$ cat src/rtl/redma_sched_pkg.sv
// Shared types and constants for the write command scheduler.
package redma_sched_pkg;
  localparam int CNT_W = 8;

  typedef enum logic [2:0] {
    IDLE,
    START,
    RUN,
    DRAIN,
    DONE
  } sched_state_t;
endpackage

$ cat src/rtl/write_cmd_scheduler_rr_arbiter.sv
// Round-robin arbiter: searches from the requester after the last grant,
// remembering the winner only when the caller advances.
module rr_arbiter #(
  parameter int NUM_REQ = 4,
  parameter int IDX_W   = $clog2(NUM_REQ)
) (
  input  logic               clk,
  input  logic               rst,
  input  logic [NUM_REQ-1:0] req,
  input  logic               advance,
  output logic [NUM_REQ-1:0] grant,
  output logic [IDX_W-1:0]   grant_idx
);
  logic [IDX_W-1:0] last_q, last_d;
  logic [IDX_W-1:0] idx_v;
  logic             found;
  int               idx;

  always_comb begin
    grant     = '0;
    grant_idx = last_q;
    found     = 1'b0;
    idx       = 0;
    idx_v     = '0;
    for (int k = 1; k <= NUM_REQ; k++) begin
      idx = int'(last_q) + k;
      if (idx >= NUM_REQ) idx = idx - NUM_REQ;
      idx_v = IDX_W'(idx);
      if (!found && req[idx_v]) begin
        found        = 1'b1;
        grant[idx_v] = 1'b1;
        grant_idx    = idx_v;
      end
    end
    last_d = (advance && found) ? grant_idx : last_q;
  end

  // Reset to the top index so requester 0 is searched first.
  always_ff @(posedge clk or posedge rst) begin
    if (rst) last_q <= IDX_W'(NUM_REQ - 1);
    else     last_q <= last_d;
  end
endmodule

$ cat src/rtl/write_cmd_scheduler.sv
// Accepts write commands from several requesters, starts the write engine,
// throttles AW issue against outstanding B responses and signals completion.
module write_cmd_scheduler
  import redma_sched_pkg::*;
#(
  parameter int NUM_REQ             = 4,
  parameter int INTERNAL_ADDR_WIDTH = 32,
  parameter int BTT_WIDTH           = 23,
  parameter int MAX_OUTSTANDING     = 8
) (
  input  logic                                   clk,
  input  logic                                   rst,
  input  logic [NUM_REQ-1:0]                     req_valid,
  output logic [NUM_REQ-1:0]                     req_ready,
  input  logic [NUM_REQ*INTERNAL_ADDR_WIDTH-1:0] req_addr,
  input  logic [NUM_REQ*BTT_WIDTH-1:0]           req_btt,
  output logic [NUM_REQ-1:0]                     done,
  output logic                                   eng_start,
  output logic [INTERNAL_ADDR_WIDTH-1:0]         eng_start_addr,
  output logic [BTT_WIDTH-1:0]                   eng_btt,
  output logic                                   eng_enable,
  input  logic                                   eng_new_transaction,
  input  logic                                   eng_last_transaction,
  input  logic                                   bvalid,
  output logic                                   bready,
  output logic                                   busy
);
  localparam int IDX_W = $clog2(NUM_REQ);
  localparam logic [CNT_W-1:0] MAX_OUT = CNT_W'(MAX_OUTSTANDING);

  sched_state_t               state_q, state_d;
  logic [CNT_W-1:0]           aw_cnt_q, aw_cnt_d, b_cnt_q, b_cnt_d, b_next, diff;
  logic [IDX_W-1:0]           grant_idx_q, grant_idx_d;
  logic [INTERNAL_ADDR_WIDTH-1:0] addr_q, addr_d, addr_sel;
  logic [BTT_WIDTH-1:0]       btt_q, btt_d, btt_sel;
  logic                       armed_q;
  logic                       eng_start_q, eng_start_d, eng_enable_q, eng_enable_d;
  logic                       bready_q, bready_d, busy_q, busy_d;
  logic [NUM_REQ-1:0]         done_q, done_d;
  logic [NUM_REQ-1:0]         arb_grant;
  logic [IDX_W-1:0]           arb_idx;
  logic                       advance, aw_hs, b_hs;

  rr_arbiter #(.NUM_REQ(NUM_REQ), .IDX_W(IDX_W)) u_arb (
    .clk       (clk),
    .rst       (rst),
    .req       (req_valid),
    .advance   (advance),
    .grant     (arb_grant),
    .grant_idx (arb_idx)
  );

  assign addr_sel = req_addr[int'(arb_idx)*INTERNAL_ADDR_WIDTH +: INTERNAL_ADDR_WIDTH];
  assign btt_sel  = req_btt[int'(arb_idx)*BTT_WIDTH +: BTT_WIDTH];

  // armed_q holds off grants in the first cycle after reset release.
  assign advance   = (state_q == IDLE) && armed_q && (|req_valid);
  assign req_ready = advance ? arb_grant : '0;
  assign aw_hs     = eng_new_transaction && (state_q == RUN);
  // A B response with nothing outstanding is stray and not counted.
  assign b_hs      = bvalid && bready_q && (aw_cnt_q != b_cnt_q);
  assign b_next    = b_cnt_q + CNT_W'(b_hs);

  always_comb begin
    state_d     = state_q;
    grant_idx_d = grant_idx_q;
    addr_d      = addr_q;
    btt_d       = btt_q;
    aw_cnt_d    = aw_cnt_q + CNT_W'(aw_hs);
    b_cnt_d     = b_next;
    case (state_q)
      IDLE: if (advance) begin
        grant_idx_d = arb_idx;
        addr_d      = addr_sel;
        btt_d       = btt_sel;
        state_d     = (btt_sel == '0) ? DONE : START;
      end
      START: state_d = RUN;
      RUN:   if (aw_hs && eng_last_transaction) state_d = DRAIN;
      DRAIN: if (b_next == aw_cnt_q) state_d = DONE;
      DONE: begin
        state_d  = IDLE;
        aw_cnt_d = '0;
        b_cnt_d  = '0;
      end
      default: state_d = IDLE;
    endcase

    diff         = aw_cnt_d - b_cnt_d;
    eng_start_d  = (state_d == START);
    bready_d     = (state_d == RUN) || (state_d == DRAIN);
    busy_d       = (state_d != IDLE);
    eng_enable_d = (state_d == RUN) && (diff < MAX_OUT);
    done_d       = '0;
    if (state_d == DONE) done_d[grant_idx_d] = 1'b1;
  end

  always_ff @(posedge clk or posedge rst) begin
    if (rst) begin
      state_q      <= IDLE;
      aw_cnt_q     <= '0;
      b_cnt_q      <= '0;
      grant_idx_q  <= '0;
      addr_q       <= '0;
      btt_q        <= '0;
      armed_q      <= 1'b0;
      eng_start_q  <= 1'b0;
      eng_enable_q <= 1'b0;
      bready_q     <= 1'b0;
      busy_q       <= 1'b0;
      done_q       <= '0;
    end else begin
      state_q      <= state_d;
      aw_cnt_q     <= aw_cnt_d;
      b_cnt_q      <= b_cnt_d;
      grant_idx_q  <= grant_idx_d;
      addr_q       <= addr_d;
      btt_q        <= btt_d;
      armed_q      <= 1'b1;
      eng_start_q  <= eng_start_d;
      eng_enable_q <= eng_enable_d;
      bready_q     <= bready_d;
      busy_q       <= busy_d;
      done_q       <= done_d;
    end
  end

  assign eng_start      = eng_start_q;
  assign eng_start_addr = addr_q;
  assign eng_btt        = btt_q;
  assign eng_enable     = eng_enable_q;
  assign bready         = bready_q;
  assign busy           = busy_q;
  assign done           = done_q;
endmodule

$ cat config.mk
export PLATFORM = ihp-sg13g2
export DESIGN_NAME = write_cmd_scheduler
export DESIGN_NICKNAME = d
export VERILOG_FILES = /design/src/rtl/redma_sched_pkg.sv /design/src/rtl/write_cmd_scheduler_rr_arbiter.sv /design/src/rtl/write_cmd_scheduler.sv
export SDC_FILE = /design/constraint.sdc
export NUM_CORES = 1
export LEC_CHECK = 0
export ABC_AREA = 1
export BUFFER_PORTS_ARGS = -buffer_cell sg13g2_buf_2
export CAP_MARGIN = 10
export CORE_MARGIN = 25
export CORE_UTILIZATION = 55
export CTS_CLUSTER_DIAMETER = 80
export DETAILED_ROUTE_END_ITERATION = 8
export GPL_ROUTABILITY_DRIVEN = 0
export PLACE_DENSITY_LB_ADDON = 0.05
export SYNTH_ARGS = -nofsm -noshare
export SYNTH_HDL_FRONTEND = slang
export SYNTH_SLANG_ARGS = --single-unit
$ cat constraint.sdc
create_clock -name clk -period 5.3 [get_ports clk]
set_input_delay 0 -clock clk [delete_from_list [all_inputs] [get_ports clk]]
set_output_delay 0 -clock clk [all_outputs]
set_load 0.01 [all_outputs]
---- Word-level counts from Yosys, hierarchy flattened ----
Cells that the tools add are included.
Widths: inputs -> output; s select.
storage, ports and cells
  input port bits ......................... 229
  flip-flop bits (word level) ............. 87
cells by class
  reductions and logical operators ........ 25
  shifts and indexed selects .............. 2
  mux-type cells .......................... 45
  multipliers ............................. 1
  $lt $le $gt $ge ......................... 15
  eq/ne operators ......................... 10
  add/subtract/negate cells ............... 11
  bitwise gates (word level) .............. 3
operator list
  operator             number
  $shiftx 128x8->32    1
  $shiftx 92x8->23     1
  $mux 4               6
  $logic_not 23->1     1
  $mux 2               10
  $add 8x1->8          2
  $logic_and 1x1->1    16
  $mux 8               2
  $lt 2x3->1 const B   5
  $mux 1               13
  $eq 3x2->1 const B   4
  $mux 3               4
  $or 4x4->4           3
  $pmux 3 s4           1
  $demux 1 s2          5
  $ge 2x1->1 const B   5
  $ge 3x3->1 const B   3
  $bmux 1 s2           4
  $eq 8x8->1           1
  $lt 8x4->1 const B   1
  $ne 8x8->1           1
  $sub 2x1->2 const B  4
  $sub 8x8->8          1
  $mul 2x5->7 const B  1
  other kinds (12)     17

---- Logic depth before layout (Yosys ltp) ----
Gate-level depths: netlist of the first run.
  depth in word-level cells ............... 23
  gate-level depth with buffers ........... 26

---- By module ----
Synthesis of the first run repeated with hierarchy kept, for this count alone.
second synthesis, totals
  cells, all modules ...................... 825
  area total of the unflattened synthesis .. 10,750.0 um^2
by module, submodules not included
  module               cells each  area an instance (um^2)  instances  sequential area each (um^2)
  write_cmd_scheduler  741         9,953.5                  1          4,115.1
  rr_arbiter           84          796.5                    1          98.0

---- Worst setup path before layout of the first run ----
OpenSTA, ideal clock, no wires.
  path kind ............................... register to register
  from .................................... register u_arb.last_q[0]
  to ...................................... register eng_enable_q (netlist: eng_enable)
  slack ................................... 3.363 ns
  arrival time ............................ 1.818 ns
  setup time .............................. 0.119 ns
  required time ........................... 5.181 ns
  stages on the path, launching flop included .. 26
  period minus slack after synthesis ...... 1.937 ns
  cell sequence ........................... dfrbpq_1 > buf_16 > nor2_2 > nand2_2 > o21ai_1 > nor2_2 > nand2_2 > nand2_2 > nand2_2 > nand2_2 > nand2_2 > inv_8 > buf_16 > nand3_1 > nand2_2 > nand2_2 > nor2_2 > nand2_2 > nor2_2 > nand2_2 > nand2_1 > nand2_2 > nor2_2 > nand2_1 > nor2_2 > nor2b_2
between the ends
  longest elaborated chain between the ends .. 23
  elaborated cells on any way between the ends .. 45
ends and longest elaborated chain
  what                                       line                                  source
  start, declared                            write_cmd_scheduler_rr_arbiter.sv:14  logic [IDX_W-1:0] last_q, last_d;
  start signal, assigned                     write_cmd_scheduler_rr_arbiter.sv:40  if (rst) last_q <= IDX_W'(NUM_REQ - 1);
  start signal, assigned                     write_cmd_scheduler_rr_arbiter.sv:41  else last_q <= last_d;
  $add 2x1->3                                write_cmd_scheduler_rr_arbiter.sv:26  idx = int'(last_q) + k;
  $ge 3x3->1 or $sub 2x1->2 (tied branches)  write_cmd_scheduler_rr_arbiter.sv:27  if (idx >= NUM_REQ) idx = idx - NUM_REQ;
  $mux 2                                     write_cmd_scheduler_rr_arbiter.sv:27
  $bmux 1 s2                                 write_cmd_scheduler_rr_arbiter.sv:29  if (!found && req[idx_v]) begin
  $mux 1 (implied by the code)               write_cmd_scheduler_rr_arbiter.sv:29
  $mux 1                                     write_cmd_scheduler_rr_arbiter.sv:29
  $logic_not 1->1                            write_cmd_scheduler_rr_arbiter.sv:29
  $logic_and 1x1->1                          write_cmd_scheduler_rr_arbiter.sv:29
  [9 not listed]                             --
  $logic_not 23->1 (*)                       write_cmd_scheduler.sv:76             state_d = (btt_sel == '0) ? DONE : START;
  $mux 3 (*)                                 write_cmd_scheduler.sv:76
  $mux 3 (*)                                 write_cmd_scheduler.sv:72             IDLE: if (advance) begin
  $pmux 3 s4 (*)                             write_cmd_scheduler.sv:71             case (state_q)
  named net state_d[0]                       write_cmd_scheduler.sv:31             sched_state_t state_q, state_d;
  $eq 3x2->1 (*)                             write_cmd_scheduler.sv:93             eng_enable_d = (state_d == RUN) && (diff < MAX_OUT);
  $logic_and 1x1->1 (*)                      write_cmd_scheduler.sv:93
  named net eng_enable_d                     write_cmd_scheduler.sv:37             logic eng_start_q, eng_start_d, eng_enable_q, eng_enable_d;
  end signal, assigned                       write_cmd_scheduler.sv:121            eng_enable_q <= eng_enable_d;
  end, declared                              write_cmd_scheduler.sv:37
The timed path passes the listed nets; every way through them passes the cells marked *. The select of a mux whose other input is x is not followed.
A chain may end at the register's enable or synchronous reset.

---- Worst setup path in the final report of the first run ----
  from .................................... register u_arb.last_q[0]
  to ...................................... register addr_q[20] (netlist: eng_start_addr[20])
between the ends
  longest elaborated chain between the ends .. 16
  elaborated cells on any way between the ends .. 38
ends and longest elaborated chain
  what                                       line                                  source
  $add 2x1->3                                write_cmd_scheduler_rr_arbiter.sv:26
  $ge 3x3->1 or $sub 2x1->2 (tied branches)  write_cmd_scheduler_rr_arbiter.sv:27
  $mux 2                                     write_cmd_scheduler_rr_arbiter.sv:27
  $bmux 1 s2                                 write_cmd_scheduler_rr_arbiter.sv:29
  $mux 1 (implied by the code)               write_cmd_scheduler_rr_arbiter.sv:29
  $mux 1                                     write_cmd_scheduler_rr_arbiter.sv:29
  $logic_not 1->1                            write_cmd_scheduler_rr_arbiter.sv:29
  $logic_and 1x1->1                          write_cmd_scheduler_rr_arbiter.sv:29
  $mux 1                                     write_cmd_scheduler_rr_arbiter.sv:29
  $logic_not 1->1                            write_cmd_scheduler_rr_arbiter.sv:29
  $logic_and 1x1->1                          write_cmd_scheduler_rr_arbiter.sv:29
  $mux 1                                     write_cmd_scheduler_rr_arbiter.sv:29
  $logic_not 1->1                            write_cmd_scheduler_rr_arbiter.sv:29
  $logic_and 1x1->1                          write_cmd_scheduler_rr_arbiter.sv:29
  $mux 2 (*)                                 write_cmd_scheduler_rr_arbiter.sv:29
  $shiftx 128x8->32 (*)                      write_cmd_scheduler.sv:53             assign addr_sel = req_addr[int'(arb_idx)*INTERNAL_ADDR_WIDTH +: INTERNAL_ADDR_WIDTH];
  end signal, assigned                       write_cmd_scheduler.sv:117            addr_q <= addr_d;
  end, declared                              write_cmd_scheduler.sv:34             logic [INTERNAL_ADDR_WIDTH-1:0] addr_q, addr_d, addr_sel;
Every way passes the cells marked *; elsewhere a longest branch is shown, timed or not. The select of a mux whose other input is x is not followed.

==> summary.md, run 1 <==
| Metric | Value |
|---|---|
| Max-fanout violation count | `1` |
| Final Hold Fails | `0` |
| Max-slew violations | `0` |
| Initial DRC count | `453` |
| Count leader, synth | `nand2_1` |
| Final HPWL DP | `between 20000 and 30000 um` |
| Clock Skews | `0.00556 ns` |
| Flop pwr share | `0.335` |
| Commonest cells in the netlist | `nand2_1 (152), nor2b_1 (134), o21ai_1 (89)` |
| Antenna cells | `0` |
| Failing checks | `max-fanout violations` |
| First-pass GRT wire length | `47700 um` |
| Setup TNS | `0 ns` |
| Critical Path End Type | `register` |
| Sw Ratio | `0.382` |
| Clock Tree Buf Depth | `2` |
| DP Area | `between 10000 and 15000 um2` |
| H-tree depth | `4` |
| Vias per inst | `5.46` |
| RSZ-0062 raised after global routing | `false` |
| Tightest Hold Check Type | `in -> reg` |
| Post-route antenna net violation count | `0` |
| Max cap viols | `0` |
| Final #Nets | `1464` |
| PD cells | `approximately 270 nW/um2` |
| R2R Setup Slk | `2.25 ns` |
| Vias in the first global route | `about 6900` |
| Clock Sinks | `86` |
| Run status | `complete, but fails checks` |
| Synth top area share | `0.376` |
| Clock power share | `0.163` |
| Synth area leader | `dfrbpq_1` |
| CTS tree | `built` |
| Mapped Area | `11200 um2` |
| Footprint of the multi-input gates | `between 6000 and 7000 um2` |
| Total CTS buffers | `17` |
| Clock Pin Slew Worst Setup and Hold Paths | `0.03 ns` |
| Num ports | `296` |
| Peak VDD IR | `7810 uV` |
| FF+latch count, synth | `86` |
| Vert. Die Dim | `193 um` |
| Overall routing resource usage | `0.115` |
| Power share of the combinational group | `0.502` |
| Crit path time final | `3.05 ns` |
| Initial antenna violation count | `0` |
| Pint | `2530 uW` |
| Storage element area | `4210 um2` |
| Synth warnings | `1` |
| Residual DRC | `0` |
| Worst EP arrival | `approximately 3.2 ns` |
| Vias | `between 6000 and 7000` |
| Largest net degree at the start of global routing | `17` |
| Die Area | `37200 um2` |
| Placed Instances | `1183` |
| Fin cells | `between 1000 and 1500` |
| Top post-synthesis cells by area | `dfrbpq_1 (38%), nor2b_1 (11%), nand2_1 (9.8%), o21ai_1 (7.2%), nand3_1 (6.6%)` |
| Fin crit share | `0.575` |
| Final setup vio count | `0` |
| Pre-antenna DRT Iters | `4` |
| IO buf count | `approximately 300` |
| Synth Flop Type | `dfrbpq_1` |
| Critical Path RT | `5.48 ns` |
| Max Clk Rate | `0.328 GHz` |
| Synthesized Nets | `1082` |
| Slew headroom | `0.829` |
| Max incr delay on CP | `0.39 ns` |
| Share of post-route cells with drive strength above 1 | `0.300` |
| Leakage power | `0.400 uW` |
| Wirelength, routed | `32300 um` |
| Top cell by count, worst path | `buf_1` |
| Core footprint | `around 20000 um2` |
| # resized after CTS | `0` |
| Synth unique cells | `34` |
| Clk root buf | `buf_8` |
| Setup ws final | `roughly 2.3 ns` |
| Filler cell count | `939` |
| Worst skew pair latency | `0.29 ns` |
| Worst Path Class, Setup | `reg -> reg` |
| Critical path's slowest cell | `dlygate4sd3_1` |
| N_taps | `0` |
| Pre-CTS WS | `2.53 ns` |
| Setup bufs post-CTS | `0` |
| Sw power | `1560 uW` |
| Routed len/inst | `26.0 um` |
| CP Launch Type | `register` |
| Worst slew pin tran | `roughly 0.43 ns` |
| Design area | `between 15000 and 20000 um2` |
| CP Cell Sequence | `nor2_2 > nand2_2 > o21ai_1 > nor2_2 > o21ai_1 > nand2_2 > nand2_2 > inv_2 > buf_1 > buf_1 > buf_1 > buf_1 > buf_1 > nor2b_1 > o21ai_1 > dlygate4sd3_1 > nand3_1 > dlygate4sd3_1` |
| Crit Path Max Fanout | `8` |
| Gate Count Post-Synth | `roughly 850` |
| Starting Density | `0.565` |
| Row cnt | `37` |
| Die W | `193 um` |
| Synth Area per Inst | `~13 um2` |
| Layout area overhead | `36.0%` |
| Grt total ovfl | `0` |
| Sequential area share after synthesis | `0.376` |
worst max-delay path: cells and delay by family, from the launching register on:
kind | cells | cell delay (ns)
compound gates | 3 | 0.25
simple gates | 7 | 0.68
buf+inv | 8 | 1.67
flops | 1 | 0.34
routing by layer:
metal | up-vias | wire length, um | global-route usage | share of wire
Metal1 | 3593 | - | - | -
Metal2 | 3010 | 17500 | 0.292 | 0.54
Metal3 | 183 | 13600 | 0.174 | 0.42
Metal4 | 0 | 1230 | 0.00618 | 0.038
Metal5 | - | 0 | 0 | 0
state kept, by name, summed over array words and instances (netlist names):
register,cells
armed_q,1
aw_cnt_q,8
b_cnt_q,8
bready,1
busy,1
done,4
eng_btt,23
eng_enable,1
eng_start,1
eng_start_addr,32
grant_idx_q,2
state_q,2
u_arb.last_q,2
final timing paths:
| check | startpoint | endpoint | depth (start not counted) |
|---|---|---|---|
| max | u_arb.last_q[0] | eng_start_addr[20] | 18 |
| max reg2reg | u_arb.last_q[0] | eng_start_addr[20] | 18 |
| max in group asynchronous | rst | eng_start_addr[30] | 6 |
| min reg2reg | eng_btt[20] | eng_btt[20] | 2 |
| min | req_addr[61] | eng_start_addr[29] | 4 |
| min in group asynchronous | rst | eng_btt[12] | 2 |
cell type report:
type,count,share of cell area
timing repair buffer,407,0.248
tie,1,0.000476
inverter,39,0.0159
clock inverter,10,0.00357
clock buffer,17,0.0491
sequential,86,0.276
multi-input combinational,683,0.406
what timing repair did:
| item | 4_1_cts | 5_1_grt |
|---|---|---|
| hold buffers | 33 | 0 |
| hold endpoints to repair | 21 | 0 |
| setup endpoints to repair | 0 | 0 |
kinds of logic after synthesis:
kind of cell | count (synthesis) | share of synthesized area
AOI/OAI and AO/OA | 124 | 0.103
xor gates and xnor gates | 28 | 0.0362
buffers and inverters | 83 | 0.0715
DFF | 86 | 0.376
muxes | 8 | 0.0129
other | 1 | 0.000647
and+or+nand+nor | 523 | 0.400
power by group through the flow:
| stage | sequential (uW) | clock, uW | combinational [uW] |
|---|---|---|---|
| after floorplan | 1400 | 0 | 1500 |
| after global placement | 1370 | 0 | 1950 |
| after detailed placement | 1380 | 0 | 1980 |
| after CTS | 1370 | 675 | 2040 |
| after global routing | 1400 | 701 | 2300 |
| final | 1370 | 666 | 2060 |
stage by stage:
step	total power [uW]	utilization	hold slack, ns
4_1_cts	4090	0.768	0.000225
2_1_floorplan	2900	-	0.152
3_5_place_dp	3360	0.700	0.230
3_3_place_gp	3320	0.700	0.231
6_report	4100	0.768	0.0126
5_1_grt	4400	0.768	0.00356
cells in the final DEF, fill, tap and decap left out, drive strengths merged, types with 3 or more instances in the layout:
cell / instances
nand2b: 12
o21ai: 89
dfrbpq: 86
nor2: 83
nand3: 82
nand3b: 7
nand2: 187
dlygate4sd3: 33
mux2: 8
xnor2: 23
a21oi: 31
buf: 391
inv: 49
and2: 4
xor2: 5
nand4: 3
nor2b: 136
nor3: 4
Note: power is estimated with default switching activity, not from simulation.
==> run 2, diff against run 1 <==
--- a/config.mk
+++ b/config.mk
@@ -9,7 +9,7 @@
 export BUFFER_PORTS_ARGS = -buffer_cell sg13g2_buf_2
 export CAP_MARGIN = 10
 export CORE_MARGIN = 25
-export CORE_UTILIZATION = 55
+export CORE_UTILIZATION = 51
 export CTS_CLUSTER_DIAMETER = 80
 export DETAILED_ROUTE_END_ITERATION = 8
 export GPL_ROUTABILITY_DRIVEN = 0
==> constraint.sdc (replaced) <==
create_clock -name clk -period 3.1 [get_ports clk]
set_input_delay 0 -clock clk [delete_from_list [all_inputs] [get_ports clk]]
set_output_delay 0 -clock clk [all_outputs]
set_load 0.01 [all_outputs]
==> run 2 against run 1 <==
  * The flow still finishes with violations (max-fanout violations)
  * Count of clock-buffer cells in the layout unchanged
  * Worst hold slack improved by 0.00094 ns
  * Die area is 5.8% higher
  * Sequential power increased by 72%
  * Maximum frequency up 6.7%
  * Cell count increased by 0.32%
  * Total power grew 70%
  * Non-clock buffer count rose by 4
  * Clock skew rose by 0.0031 ns
  * Critical path type unchanged
  * Largest power group unchanged
  * Global-route usage decreased by 0.56 points
  * Clock power is 71% higher
==> summary.md, run 2 (same netlist as run 1, synthesis figures left out) <==
| Metric | Value |
|---|---|
| Wire length on Metal3 | `14300 um (+5.2%)` |
| Layout area overhead | `37.1%` |
| Setup bufs post-CTS | `0 (unchanged)` |
| Initial DRC count | `374 (-17%)` |
| Routed wl Metal4 | `1030 um (-16%)` |
| Die W | `198 um (+2.8%)` |
| Min-Delay Endpoint | `eng_start_addr[14]` |
| Failing checks | `max-fanout violations` |
| Crit path time final | `2.85 ns (-0.190 ns)` |
| Worst skew pair latency | `0.30 ns (about the same)` |
| Slew headroom | `0.853 (+0.0242)` |
| Overall routing resource usage | `0.109 (-0.00558)` |
| H-tree depth | `4 (unchanged)` |
| Filler cell count | `1054 (+12%)` |
| Worst path top cell family by delay | `buffers and inverters` |
| HP Start | `req_addr[78]` |
| Setup ws final | `0.245 ns (-2.01 ns)` |
| Fin cells | `1247 (+0.32%)` |
| Max-slew violations | `0 (unchanged)` |
| Residual DRC | `0 (unchanged)` |
| Tightest Hold Check Type | `in -> reg` |
| Critical Path RT | `3.27 ns (-2.21 ns)` |
| Max cap viols | `0 (unchanged)` |
| Metal2 Wirelength | `17400 um (-0.92%)` |
| Placed Instances | `1177 (-0.51%)` |
| Vias | `6772 (-0.21%)` |
| Total CTS buffers | `17 (unchanged)` |
| Pre-CTS WS | `0.521 ns (-2.01 ns)` |
| Run status | `complete, but fails checks` |
| IO buf count | `295 (unchanged)` |
| First-pass GRT wire length | `48000 um (+0.72%)` |
| Worst Hold Path Cells | `4 (unchanged)` |
| Num ports | `296 (unchanged)` |
| PD cells | `454 nW/um2 (+69%)` |
| N_taps | `0 (unchanged)` |
| Final HPWL DP | `27000 um (+0.74%)` |
| Starting Density | `0.528 (-0.0363)` |
| Vias in the first global route | `6924 (+0.029%)` |
| Leakage power | `0.479 uW (+20%)` |
| Wirelength, routed | `32700 um (+1.1%)` |
| Final Hold Fails | `0 (unchanged)` |
| Largest net degree at the start of global routing | `17 (unchanged)` |
| Final #Nets | `1468 (+0.27%)` |
| Core footprint | `21200 um2 (+6.9%)` |
| Max incr delay on CP | `0.41 ns (+0.02 ns)` |
| Max-fanout violation count | `1 (unchanged)` |
| Buf/Inv on CP | `7 (-1)` |
| Reg2reg start | `u_arb.last_q[1]` |
| Crit Path Max Fanout | `8 (unchanged)` |
| CP Launch Type | `register` |
| CTS tree | `built` |
| R2r endpoint | `eng_start_addr[10]` |
| Vert. Die Dim | `198 um (+2.8%)` |
| Post-route antenna net violation count | `0 (unchanged)` |
| Clk root buf | `buf_8` |
| Row cnt | `38 (+2.7%)` |
| Clock Tree Buf Depth | `2 (unchanged)` |
| Clock Sinks | `86 (unchanged)` |
| Register-to-Register Path Depth | `17 (-1)` |
| Number of flip-flops in the largest register | `32 (unchanged)` |
| Commonest non-fill, non-tap cell in the layout | `buf_2` |
| Grt total ovfl | `0 (unchanged)` |
| CP Cell Sequence | `nor2_2 > nand2_2 > o21ai_1 > nor2_2 > inv_2 > a21oi_2 > nand2_2 > nand2_2 > buf_2 > buf_1 > buf_1 > buf_1 > nor2b_1 > o21ai_1 > dlygate4sd3_1 > nand3_1 > dlygate4sd3_1` |
| Peak VDD IR | `9710 uV (+24%)` |
| Critical Path End Type | `register` |
| Initial antenna violation count | `0 (unchanged)` |
| Vias per inst | `5.43 (-0.53%)` |
| Clock Skews | `0.00867 ns (+0.00311 ns)` |
| Fin crit share | `0.921 (+0.346)` |
| DP Area | `13900 um2 (-0.27%)` |
| Worst EP arrival | `3.03 ns (-0.19 ns)` |
| Max layer used | `Metal4` |
| Critical path's slowest cell | `dlygate4sd3_1` |
| Antenna cells | `0 (unchanged)` |
| Commonest non-fill, non-tap cells in the layout | `buf_2 (298), nand2_1 (152), nor2b_1 (134)` |
| Setup TNS | `0 ns (unchanged)` |
| RSZ-0062 raised after global routing | `false` |
| Design area | `15400 um2 (+0.83%)` |
| R2R Setup Slk | `0.25 ns (-2.01 ns)` |
| Max Clk Rate | `0.350 GHz (+6.7%)` |
| Pre-antenna DRT Iters | `4 (unchanged)` |
| Worst slew pin tran | `0.368 ns (-0.0608 ns)` |
| Clock Pin Slew Worst Setup and Hold Paths | `0.03 ns (about the same)` |
| Share of post-route cells with drive strength above 1 | `0.302 (+0.00225)` |
| Routed len/inst | `26.2 um (+0.75%)` |
| Die Area | `39300 um2 (+5.8%)` |
| Final setup vio count | `0 (unchanged)` |
| Worst Path Class, Setup | `reg -> reg` |
==> run 2: cell types whose count changed in the layout (fill, tap and decap cells not counted), sizes merged <==
cell | previous run | this run
dlygate4sd3 | 33 | 43
buf | 391 | 385
==> run 2: layer usage <==
metal	track usage	vias to the layer above
Metal5	0	-
Metal4	0.00395	0
Metal3	0.173	145
Metal2	0.270	3034
Metal1	-	3593
==> run 2: worst max path at each step <==
stage,startpoint,end,slack (ns),depth (start not counted)
5_1_grt,u_arb.last_q[1],eng_start_addr[10],0.03,17
2_1_floorplan,u_arb.last_q[0],eng_enable,1.16,25
4_1_cts,u_arb.last_q[0],eng_start_addr[10],0.19,17
6_report,u_arb.last_q[1],eng_start_addr[10],0.25,17
3_3_place_gp,u_arb.last_q[0],eng_enable,0.60,23
3_5_place_dp,u_arb.last_q[0],eng_enable,0.52,23
==> run 2: report_power, final <==
part           switching, uW  total (uW)  internal, uW
registers                195        2350          2150
logic                   2110        3490          1390
clock network            356        1140           781
total                   2660        6980          4320
==> run 2: worst min-delay path, cell delays in order <==
cell,delay [ns]
buf_2,0.05
nor2b_1,0.09
o21ai_1,0.07
nand3_1,0.04
==> run 2: layout make-up <==
| type | instances | area (um2) | share of cell area |
|---|---|---|---|
| clock inverters | 10 | 54.4 | 0.00354 |
| flip-flops and latches | 86 | 4210 | 0.274 |
| tie cells | 1 | 7.26 | 0.000472 |
| multi-input cells | 683 | 6200 | 0.403 |
| inverters | 39 | 243 | 0.0158 |
| clock buffers | 17 | 749 | 0.0487 |
| repair buffers | 411 | 3910 | 0.254 |
==> run 2: through the flow <==
stage          hold WS (ns)  power [uW]   util
5_1_grt             0.00315        7530  0.724
6_report             0.0135        6980  0.724
3_3_place_gp          0.233        5700  0.653
2_1_floorplan         0.152        4960      -
4_1_cts           0.0000767        7000  0.722
3_5_place_dp          0.233        5740  0.653
==> run 2: timing repair <==
action | 4_1_cts | 5_1_grt
hold buffers | 40 | 3
gates resized for setup | 0 | 1
setup endpoints to repair | 0 | 1
endpoints found under the hold margin | 26 | 3
